$ cat src/rtl/cpu_pkg.sv
// Shared types and default sizing for the parametrised accumulator CPU.
// Latency: n/a (types and constants only).
// Backpressure: n/a.
package cpu_pkg;

    localparam int DEF_DATA_W      = 8;
    localparam int DEF_ADDR_W      = 4;
    localparam int DEF_STACK_DEPTH = 8;
    localparam int DEF_MAX_STEPS   = 16;

    typedef enum logic [3:0] {
        OP_ADD  = 4'h0,
        OP_SUB  = 4'h1,
        OP_XCHG = 4'h2,
        OP_MOV  = 4'h3,
        OP_ROR  = 4'h4,
        OP_IN   = 4'h5,
        OP_OUT  = 4'h6,
        OP_AND  = 4'h7,
        OP_CLRF = 4'h8,
        OP_OR   = 4'h9,
        OP_XOR  = 4'hA,
        OP_PUSH = 4'hB,
        OP_POP  = 4'hC,
        OP_ROL  = 4'hD,
        OP_NOT  = 4'hE,
        OP_HLT  = 4'hF
    } opcode_t;

    typedef enum logic [1:0] {
        ST_INIT = 2'd0,
        ST_RUN  = 2'd1,
        ST_HALT = 2'd2
    } state_t;

    // Width of the accepted-instruction counter; never narrower than one bit.
    function automatic int step_w(input int max_steps);
        return (max_steps == 0) ? 1 : $clog2(max_steps + 1);
    endfunction

endpackage

$ cat src/rtl/cpu_stack.sv
// Bounded LIFO holding data words; sp counts occupied entries.
// Latency: push/pop take effect on the clock edge, top is combinational from sp.
// Backpressure: none; push when full or pop when empty is ignored and flagged on err.
module cpu_stack #(
    parameter int DATA_W = 8,
    parameter int DEPTH  = 8
) (
    input  logic              clk,
    input  logic              rst,
    input  logic              push,
    input  logic              pop,
    input  logic [DATA_W-1:0] data,
    output logic [DATA_W-1:0] top,
    output logic              full,
    output logic              empty,
    output logic              err
);

    localparam int SP_W  = $clog2(DEPTH + 1);
    localparam int IDX_W = (DEPTH > 1) ? $clog2(DEPTH) : 1;

    logic [SP_W-1:0]   sp;
    logic [DATA_W-1:0] store [DEPTH];
    logic [IDX_W-1:0]  top_idx;

    assign full    = (sp == SP_W'(DEPTH));
    assign empty   = (sp == '0);
    assign err     = (push && full) || (pop && empty);
    assign top_idx = IDX_W'(sp - SP_W'(1));
    assign top     = empty ? '0 : store[top_idx];

    // Stack pointer: the only reset state; contents survive reset.
    always_ff @(posedge clk or negedge rst) begin
        if (!rst) begin
            sp <= '0;
        end else if (push && !full) begin
            sp <= sp + SP_W'(1);
        end else if (pop && !empty) begin
            sp <= sp - SP_W'(1);
        end
    end

    // Storage write on a successful push.
    always_ff @(posedge clk) begin
        if (push && !full) begin
            store[IDX_W'(sp)] <= data;
        end
    end

endmodule

$ cat src/rtl/param_acc_cpu.sv
// Single-issue memory-operand CPU: INIT fills mem[i]=i, RUN executes, HALT is terminal.
// Latency: instruction accepted at edge N has dout/flags/memory updated after edge N.
// Backpressure: instr_ready low during INIT, HALT, and once MAX_STEPS instructions are taken.
module param_acc_cpu
    import cpu_pkg::*;
#(
    parameter int DATA_W      = DEF_DATA_W,
    parameter int ADDR_W      = DEF_ADDR_W,
    parameter int STACK_DEPTH = DEF_STACK_DEPTH,
    parameter int MAX_STEPS   = DEF_MAX_STEPS
) (
    input  logic                          clk,
    input  logic                          rst,
    input  logic                          instr_valid,
    output logic                          instr_ready,
    input  logic [3:0]                    opcode,
    input  logic [ADDR_W-1:0]             address,
    input  logic [DATA_W-1:0]             din,
    output logic [DATA_W-1:0]             dout,
    output logic                          dout_valid,
    output logic                          halt,
    output logic                          s_flag,
    output logic                          z_flag,
    output logic                          c_flag,
    output logic                          stk_err,
    output logic [step_w(MAX_STEPS)-1:0]  step_count
);

    localparam int              SC_W      = step_w(MAX_STEPS);
    localparam int              DEPTH     = 1 << ADDR_W;
    localparam logic [SC_W-1:0] STEP_LIM  = SC_W'(MAX_STEPS);
    localparam bit              UNLIMITED = (MAX_STEPS == 0);

    state_t            state;
    state_t            state_nxt;
    logic [ADDR_W-1:0] init_idx;
    logic [DATA_W-1:0] mem [DEPTH];

    opcode_t           op;
    logic              accept;
    logic [ADDR_W-1:0] addr_p1;
    logic [DATA_W-1:0] m;
    logic [DATA_W-1:0] m_p1;

    logic [DATA_W-1:0] res;
    logic              c_new;
    logic              upd_flags;
    logic              mem_we;
    logic              emit;

    logic [DATA_W-1:0] stk_top;
    logic              stk_full_unused;
    logic              stk_empty;
    logic              stk_op_err;

    assign op          = opcode_t'(opcode);
    assign instr_ready = (state == ST_RUN) && (UNLIMITED || (step_count != STEP_LIM));
    assign accept      = instr_valid && instr_ready;
    assign addr_p1     = address + ADDR_W'(1);
    assign m           = mem[address];
    assign m_p1        = mem[addr_p1];

    cpu_stack #(
        .DATA_W (DATA_W),
        .DEPTH  (STACK_DEPTH)
    ) u_stack (
        .clk   (clk),
        .rst   (rst),
        .push  (accept && (op == OP_PUSH)),
        .pop   (accept && (op == OP_POP)),
        .data  (m),
        .top   (stk_top),
        .full  (stk_full_unused),
        .empty (stk_empty),
        .err   (stk_op_err)
    );

    // State register.
    always_ff @(posedge clk or negedge rst) begin
        if (!rst) begin
            state <= ST_INIT;
        end else begin
            state <= state_nxt;
        end
    end

    // Next state: INIT walks every address once, HLT parks the core.
    always_comb begin
        state_nxt = state;
        case (state)
            ST_INIT: if (init_idx == '1) state_nxt = ST_RUN;
            ST_RUN:  if (accept && (op == OP_HLT)) state_nxt = ST_HALT;
            ST_HALT: state_nxt = ST_HALT;
            default: state_nxt = ST_INIT;
        endcase
    end

    // INIT address walker.
    always_ff @(posedge clk or negedge rst) begin
        if (!rst) begin
            init_idx <= '0;
        end else if (state == ST_INIT) begin
            init_idx <= init_idx + ADDR_W'(1);
        end
    end

    // Execute: result, write-back enable and flag source for the current opcode.
    always_comb begin
        res       = m;
        c_new     = 1'b0;
        upd_flags = 1'b0;
        mem_we    = 1'b0;
        emit      = 1'b1;
        case (op)
            OP_ADD:  begin {c_new, res} = {1'b0, m} + {1'b0, din}; upd_flags = 1'b1; end
            OP_SUB:  begin res = m - din; c_new = (m < din); upd_flags = 1'b1; end
            OP_XCHG: begin res = m_p1; mem_we = 1'b1; end
            OP_MOV:  begin res = mem[0]; mem_we = 1'b1; end
            OP_ROR:  begin res = {m[0], m[DATA_W-1:1]}; c_new = m[0]; upd_flags = 1'b1; mem_we = 1'b1; end
            OP_IN:   begin res = din; mem_we = 1'b1; end
            OP_OUT:  res = m;
            OP_AND:  begin res = m & din; upd_flags = 1'b1; mem_we = 1'b1; end
            OP_CLRF: res = m;
            OP_OR:   begin res = m | din; upd_flags = 1'b1; mem_we = 1'b1; end
            OP_XOR:  begin res = m ^ din; upd_flags = 1'b1; mem_we = 1'b1; end
            OP_PUSH: res = m;
            OP_POP:  begin res = stk_empty ? '0 : stk_top; mem_we = !stk_empty; end
            OP_ROL:  begin res = {m[DATA_W-2:0], m[DATA_W-1]}; c_new = m[DATA_W-1]; upd_flags = 1'b1; mem_we = 1'b1; end
            OP_NOT:  begin res = ~m; upd_flags = 1'b1; mem_we = 1'b1; end
            OP_HLT:  emit = 1'b0;
            default: emit = 1'b0;
        endcase
    end

    // Operand memory: identity fill during INIT, write-back during RUN.
    // XCHG additionally stores the old mem[a] into mem[a+1] (wrapping to 0).
    always_ff @(posedge clk) begin
        if (state == ST_INIT) begin
            mem[init_idx] <= DATA_W'(init_idx);
        end else if (accept) begin
            if (mem_we) mem[address] <= res;
            if (op == OP_XCHG) mem[addr_p1] <= m;
        end
    end

    // Architectural outputs: result, pulse, flags, sticky halt/stack error, step counter.
    always_ff @(posedge clk or negedge rst) begin
        if (!rst) begin
            dout       <= '0;
            dout_valid <= 1'b0;
            halt       <= 1'b0;
            s_flag     <= 1'b0;
            z_flag     <= 1'b0;
            c_flag     <= 1'b0;
            stk_err    <= 1'b0;
            step_count <= '0;
        end else begin
            dout_valid <= accept && emit;
            if (accept) begin
                if (step_count != '1) step_count <= step_count + SC_W'(1);
                if (emit) dout <= res;
                if (op == OP_HLT) halt <= 1'b1;
                if (upd_flags) begin
                    s_flag <= res[DATA_W-1];
                    z_flag <= (res == '0);
                    c_flag <= c_new;
                end
                if (op == OP_CLRF) begin
                    s_flag  <= 1'b0;
                    z_flag  <= 1'b0;
                    c_flag  <= 1'b0;
                    stk_err <= 1'b0;
                end else if (stk_op_err) begin
                    stk_err <= 1'b1;
                end
            end
        end
    end

endmodule

$ cat config.mk
export PLATFORM = ihp-sg13g2
export DESIGN_NAME = param_acc_cpu
export DESIGN_NICKNAME = d
export VERILOG_FILES = /design/src/rtl/cpu_pkg.sv /design/src/rtl/cpu_stack.sv /design/src/rtl/param_acc_cpu.sv
export SDC_FILE = /design/constraint.sdc
export NUM_CORES = 1
export LEC_CHECK = 0
export BUFFER_PORTS_ARGS = -buffer_cell sg13g2_buf_2
export CAP_MARGIN = 40
export CELL_PAD_IN_SITES_DETAIL_PLACEMENT = 0
export CELL_PAD_IN_SITES_GLOBAL_PLACEMENT = 1
export CORE_MARGIN = 20
export CORE_UTILIZATION = 43
export DETAILED_ROUTE_END_ITERATION = 10
export GPL_TIMING_DRIVEN = 0
export PLACE_DENSITY_LB_ADDON = 0.3
export SETUP_SLACK_MARGIN = 0.5
export SLEW_MARGIN = 15
export SYNTH_ARGS = -nofsm -noshare
export SYNTH_HDL_FRONTEND = slang
export SYNTH_SLANG_ARGS = --single-unit
$ cat constraint.sdc
create_clock -name clk -period 2.2 [get_ports clk]
set_clock_uncertainty 0.1 [all_clocks]
set_input_delay 0.22 -clock clk [delete_from_list [all_inputs] [get_ports clk]]
set_output_delay 0.22 -clock clk [all_outputs]
set_load 0.05 [all_outputs]
* After elaboration in Yosys (flattened, before gate mapping) *
Memory sizes are Yosys's and may differ from the RTL's.
Index checks and enable logic that the tools add are counted.

cells by class
  $add $sub $neg = 7
  order comparisons = 1
  equal/unequal tests = 22
  multiplexer cells = 34
  bitwise logic cells = 5
  reductions and logical operators = 29

operators by type and width
  operator               count
  $pmux W8 S12           1
  $eq A4 B4 Y1 const B   10
  $mux W1                23
  $mux W8                2
  $reduce_or A8 Y1       2
  $add A4 B1 Y4 const B  3
  $eq A4 B3 Y1 const B   3
  $mux W4                3
  $reduce_and A2 Y1      6
  $logic_and A1 B1 Y1    10
  $ne A5 B5 Y1 const B   2
  $add A8 B8 Y9          1
  $reduce_or A9 Y1       1
  $and A8 B8 Y8          1
  $eq A4 B2 Y1 const B   2
  $logic_not A4 Y1       2
  $logic_not A8 Y1       1
  $lt A8 B8 Y1           1
  $not A8 Y8             1
  $or A8 B8 Y8           1
  $sub A8 B8 Y8          1
  $xor A8 B8 Y8          1
  $pmux W2 S3            1
  $reduce_bool A2 Y1     3
  14 further kinds       16

word-level totals
  bits in registers = 29
  bits in writable memories = 192
  input port bits = 19
  output and inout bits = 20
  memories = 2

memories
  memory         words  bits a word  rd ports  clocked after Yosys merged registers in  write ports  RTL line             RTL
  mem            16     8            3         0                                        2            param_acc_cpu.sv:37  logic [DATA_W-1:0] mem [DEPTH];
  u_stack.store  8      8            1         0                                        1            cpu_stack.sv:23      logic [DATA_W-1:0] store [DEPTH];

* Logic depth before layout (Yosys ltp) *
Gate-level depths: netlist (run 1).

  word-level depth = 9
  mapped depth = 19

* Modules after synthesis *
Synthesis (run 1) repeated with hierarchy kept, for this count alone.

second synthesis, totals
  cell total of the unflattened synthesis = 1501
  area total of the unflattened synthesis = 25847.2 um^2

by module, submodules not included
  module         times used  cells each  area an instance (um^2)
  param_acc_cpu  1           1243        19848.9
  cpu_stack      1           258         5998.3

* Least setup slack after synthesis (run 1) *
No wires, ideal clock.

  kind = input-to-reg
  start = input address[3]
  end = memory mem[0][6]
  data arrival time = 2.073 ns
  required time = 1.977 ns
  slack = -0.095 ns
  stages on the path = 17
  path through = buf_16 buf_16 mux2_1 mux4_1 mux2_1 buf_4 xnor2_1 and2_2 a21oi_2 o21ai_1 mux2_1 or4_1 buf_1 nand2_1 buf_4 buf_8 o21ai_1

RTL lines
  what             RTL line             RTL
  start, declared  param_acc_cpu.sv:17  input logic [ADDR_W-1:0] address,
  end, declared    param_acc_cpu.sv:37

==> results_dict.tcl, run 1 <==
set metrics [dict create \
    clock_latency_ps 320 \
    drc 0 \
    criticalPathCategory "flop to flop" \
    vias 15100 \
    setup_slack_ps -289 \
    max_stage_delay_ps 260 \
    final_core_util 0.599 \
    rsz0062_at_grt "yes" \
    power.total_mw 17.5 \
    wl_metal4_mm 9.12 \
    yosysSeqAreaShare 0.412 \
    grt_pass1_vias 14200 \
    wl_per_cell_um 39.3 \
    cts.reportedPaths.clkPinSlew_ps 30 \
    io_buffers 24 \
    dpl.hpwl_mm 61.7 \
    drtAntennaViolNets 0 \
    die-area_um2 82500 \
    cp_max_fo 8 \
    vias_per_cell 7.07 \
    cp_slowest_cell "mux4_1" \
    status "finished, violations left" \
    io_pins 39 \
    place_area_um2 29300 \
    ys_ff_latch 221 \
    hold_class "flop to flop" \
    grt-ovfl-total 0 \
    nFillCells 3005 \
    violations "negative setup slack" \
    power.leakage_nw 1810 \
    fin_area_um2 35700 \
    fp.dieH_um 287 \
    tightest_slew_ps 353 \
    ir_drop_v 0.00745 \
    detailedPlace.worstSlack_ps -2100 \
    drt_pass1_iterations 5 \
    tapCellCount 0 \
    numCtsBuffers 33 \
    cp-start-kind "flop" \
    drv_slew 0 \
    grt_first_pass_wirelength_mm 118 \
    cellPowerDensity_nw_per_um2 489 \
    regArea_um2 10900 \
    period_share 1.13 \
    mostFrequentLayoutCell "buf_1" \
    fin_nets 2156 \
    syn_area_um2 26300 \
    root_buffer "buf_8" \
    die_w_um 287 \
    period_minus_slack_ps 2490 \
    wl_metal2_mm 38.1 \
    multi_input_area_um2 13200 \
    setup_violations 133 \
    drv_fanout 0 \
    grt_usage 0.129 \
    metal3_length_mm 36.5 \
    drive_gt1_frac 0.225 \
    syn_area_per_cell_um2 16.6 \
    synth_warnings 1 \
    drv_cap 0 \
    cts.sinks 221 \
    crit_required_ps 2280 \
    cts_tree "done" \
    crit_chain "mux2_1 > mux4_1 > mux2_1 > buf_8 > xnor2_1 > buf_1 > and2_2 > a221oi_1 > buf_2 > or2_1 > a221oi_1 > nand4_1 > buf_4 > nand2_2 > buf_8 > buf_16 > buf_16 > o21ai_1" \
    syn_inst 1579 \
    htree_levels 2 \
    place.gp.congestion 0.545 \
    hold_violations 0 \
    antennaDiodeCount 0 \
    start_util 0.440 \
    num_rows 64 \
    max_freq_mhz 402 \
    antenna_found_initial 0 \
    coreArea_um2 59700 \
    drt_wl_total_mm 83.9 \
    endpoint_kind "flop" \
    cts_buffer_depth 3 \
    synth_ff_type "dfrbpq_1" \
    yosysUniqueCellTypes 40 \
    final_cell_mix "238 x buf_1, 230 x o21ai_1, 192 x tiehi" \
    crit_arrival_ps 2570 \
    worst_slew_margin_rel 0.859 \
    initialDrtViolationCount 1475 \
    area_growth_pct 36.0 \
    grt_max_degree 9 \
]
stage by stage:
stage                     instances  TNS [ps]  hold slack [ps]
after floorplan                1770      -486              162
after global placement         1794    -53450              172
after detailed placement       1915   -245960              176
after CTS                      2097    -11010              183
after global routing           2137    -39470              198
final                          2137    -23570              183
sequential cells by signal, summed over array words and instances, names as in the netlist, 2 cells and up:
name           flops
dout               8
mem              128
init_idx           4
u_stack.sp         4
state              2
u_stack.store     64
step_count         5
synth_stat cells (all sizes together) (3+ instances only):
library cell	number	area share
nand2b	18	0.0062
inv	38	0.0083
nor3	45	0.016
or4	3	0.0017
nand4	13	0.0054
a21o	12	0.0058
o21ai	230	0.079
or2	12	0.0041
and2	22	0.0077
a21oi	82	0.029
nor2b	18	0.0065
nand2	123	0.034
nand3b	4	0.0019
xnor2	21	0.012
xor2	3	0.0017
mux2	96	0.066
buf	224	0.088
dfrbpq	221	0.41
a22oi	157	0.065
a221oi	25	0.014
mux4	61	0.088
nor4	13	0.0054
nor2	99	0.028
nand3	32	0.011
critical path: cells and delay by family, from the launching register on:
family          cells  cell delay, ps
flops               1             210
mux                 3             550
simple gates        4             430
xor+xnor            1             110
compound gates      3             280
buf+inv             7             670
final timing paths:
| check | from | to | slack, ps | cells after the start |
|---|---|---|---|---|
| worst min register to register | halt$_DFFE_PN0P_ | halt$_DFFE_PN0P_ | 180 | 1 |
| worst min-delay path | halt$_DFFE_PN0P_ | halt$_DFFE_PN0P_ | 180 | 1 |
| max in group asynchronous | rst | dout[6]$_DFFE_PN0P_ | 1260 | 4 |
| min in group asynchronous | rst | stk_err$_DFFE_PN0P_ | 290 | 2 |
| worst max-delay path | mem[12][3]$_DFFE_PP_ | mem[8][7]$_DFFE_PP_ | -290 | 18 |
| worst max register to register | mem[12][3]$_DFFE_PP_ | mem[8][7]$_DFFE_PP_ | -290 | 18 |
final cells by class:
class / count / share of cell area
multi-input cells: 1095 / 0.370
flip-flops and latches: 221 / 0.305
repair buffers: 332 / 0.142
plain buffers: 224 / 0.0985
tie cells: 192 / 0.0390
clock buffers: 33 / 0.0388
inverters: 38 / 0.00650
clock inverters: 2 / 0.000355
logic make-up after synthesis:
kind of cell	after synthesis	share of synthesized area
AOI/OAI and AO/OA	506	0.193
and+or+nand+nor	408	0.130
buffers and inverters	262	0.0967
DFF	221	0.412
muxes	157	0.155
xor gates and xnor gates	24	0.0133
other	1	0.000276
per-layer routing:
layer,share of wire,global-route usage
Metal2,0.45,0.307
Metal3,0.43,0.204
Metal5,0.0030,0
Metal4,0.11,0.0187
where the power goes:
group          internal [mW]  total, mW  switching [mW]
clock network           2.01       3.20            1.20
registers               6.88       7.47           0.598
logic                   3.39       6.81            3.42
total                   12.3       17.5            5.21
timing repair:
action	4_1_cts	5_1_grt
resized for setup	442	72
setup buffers	147	40
hold buffers	0	0
pin swaps	55	40
setup endpoints to repair	212	212
No activity file was read; power rests on OpenSTA's default activity.
==> run 2, diff against run 1 <==
REMOVE_ABC_BUFFERS = 1   (was default)
SKIP_CTS_REPAIR_TIMING = 1   (was default)
==> run 2 against run 1 <==
  * The flow still finishes with violations (negative setup slack)
  * Cell count down 5.3%
  * Non-clock buffer count down 112
  * Setup slack worse by 300 ps
  * Worst hold slack worse by 2.9 ps
  * Core utilization down 3.9 points
  * Global-route usage down 2.1 points
  * Maximum frequency down 11%
  * Critical endpoint is now mem[11][7]$_DFFE_PP_
==> results_dict.tcl, run 2 (synthesized netlist as in run 1, its figures left out) <==
set metrics [dict create \
    status "finished, violations left" \
    violations "negative setup slack" \
    cts_buffer_depth 3 \
    metal3_length_mm 32.7 \
    period_share 1.27 \
    final_cell_mix "230 x o21ai_1, 215 x dfrbpq_1, 205 x buf_1" \
    wl_per_cell_um 36.1 \
    io_pins 39 \
    crit_required_ps 2280 \
    drc 0 \
    cp_slowest_cell "mux4_1" \
    numCtsBuffers 33 \
    coreArea_um2 59700 \
    regMostFlops "mem" \
    cts_tree "done" \
    area_growth_pct 27.1 \
    fin_nets 2044 \
    die-area_um2 82500 \
    max_stage_delay_ps 220 \
    htree_levels 2 \
    detailedPlace.worstSlack_ps -2730 \
    nFillCells 3178 \
    drtAntennaViolNets 0 \
    multi_input_area_um2 13300 \
    wl_metal4_mm 5.68 \
    hold_class "flop to flop" \
    vias_per_cell 7.02 \
    crit_family "buffers and inverters" \
    start_util 0.440 \
    root_buffer "buf_8" \
    fin_area_um2 33400 \
    grt_pass1_vias 12900 \
    cp-start-kind "input port" \
    cts.sinks 221 \
    power.leakage_nw 1900 \
    cp_max_fo 8 \
    tapCellCount 0 \
    period_minus_slack_ps 2790 \
    clock_latency_ps 320 \
    drt_wl_total_mm 73.1 \
    drv_slew 0 \
    tightest_slew_ps 468 \
    hold_violations 0 \
    setup_violations 132 \
    regArea_um2 10800 \
    grt_max_degree 9 \
    drv_fanout 0 \
    place.gp.congestion 0.475 \
    whs_ps 180 \
    num_rows 64 \
    place_area_um2 27100 \
    fin_cells 2024 \
    cts.reportedPaths.clkPinSlew_ps 30 \
    endpoint_kind "flop" \
    criticalPathCategory "input port to flop" \
    rsz0062_at_grt "yes" \
    crit_path_frequent_cell "buf_16" \
    initialDrtViolationCount 1065 \
    vias 14200 \
    fin_setup_tns_ps -44040 \
    path_depth 26 \
    fp.dieH_um 287 \
    cellPowerDensity_nw_per_um2 502 \
    antenna_found_initial 0 \
    max_freq_mhz 358 \
    mostFrequentLayoutCell "o21ai_1" \
    crit_arrival_ps 2870 \
    drt_pass1_iterations 4 \
    die_w_um 287 \
    drive_gt1_frac 0.189 \
    grt_usage 0.108 \
    top_layer "Metal5" \
    dpl.hpwl_mm 54.2 \
    ir_drop_v 0.00824 \
    r2r_cells 23 \
    largest_register_ffs 128 \
    crit_buf_inv 15 \
    wl_metal2_mm 34.4 \
    grt_first_pass_wirelength_mm 101 \
    antennaDiodeCount 0 \
    dp.cells 1771 \
    worst_slew_margin_rel 0.813 \
    io_buffers 38 \
    hold_path_depth 2 \
    drv_cap 0 \
    reg_top3 "mem (128), u_stack.store (64), dout (8)" \
    setup_slack_ps -593 \
    grt-ovfl-total 0 \
]
==> run 2: cell count changes in the layout (fill, tap and decap cells not counted), sizes merged <==
cell  change
buf     -111
inv       -2
==> run 2: worst paths after layout <==
kind                                      start                   end  slack (ps)
setup / recovery                     address[3]  mem[11][7]$_DFFE_PP_        -590
hold / removal              stk_err$_DFFE_PN0P_   stk_err$_DFFE_PN0P_         180
setup reg to reg           mem[11][3]$_DFFE_PP_  mem[11][7]$_DFFE_PP_        -490
hold reg to reg             stk_err$_DFFE_PN0P_   stk_err$_DFFE_PN0P_         180
max in group asynchronous                   rst   dout[2]$_DFFE_PN0P_        1240
min in group asynchronous                   rst  state[1]$_DFFE_PN0P_         250
==> run 2: through the flow <==
stage	power, mW	util
2_1_floorplan	9.93	-
3_3_place_gp	11.4	0.430
3_5_place_dp	11.6	0.453
4_1_cts	14.9	0.477
5_1_grt	17.3	0.560
6_report	16.8	0.560
==> run 2: area by class of cell <==
| cell class | count | share of cell area |
|---|---|---|
| multi-input cells | 1095 | 0.399 |
| flip-flops and latches | 221 | 0.324 |
| repair buffers | 444 | 0.186 |
| clock buffers | 34 | 0.0422 |
| tie cells | 192 | 0.0417 |
| inverters | 38 | 0.00700 |
==> run 2: power by group <==
part           switching (mW)  total [mW]  internal, mW
Sequential              0.634        7.46          6.83
Combinational            3.14        6.05          2.91
Clock                    1.23        3.27          2.04
==> run 2: worst register-to-register path: cells and delay by family (launching register included) <==
family | cells | stage delay, ps
simple gates | 5 | 510
mux | 2 | 380
buf+inv | 12 | 900
compound gates | 4 | 430
flops | 1 | 230
==> run 2: layer usage <==
metal / up-vias / global-route usage
Metal5: - / 0.000757
Metal4: 33 / 0.00545
Metal3: 762 / 0.177
Metal2: 6755 / 0.256
Metal1: 6661 / -
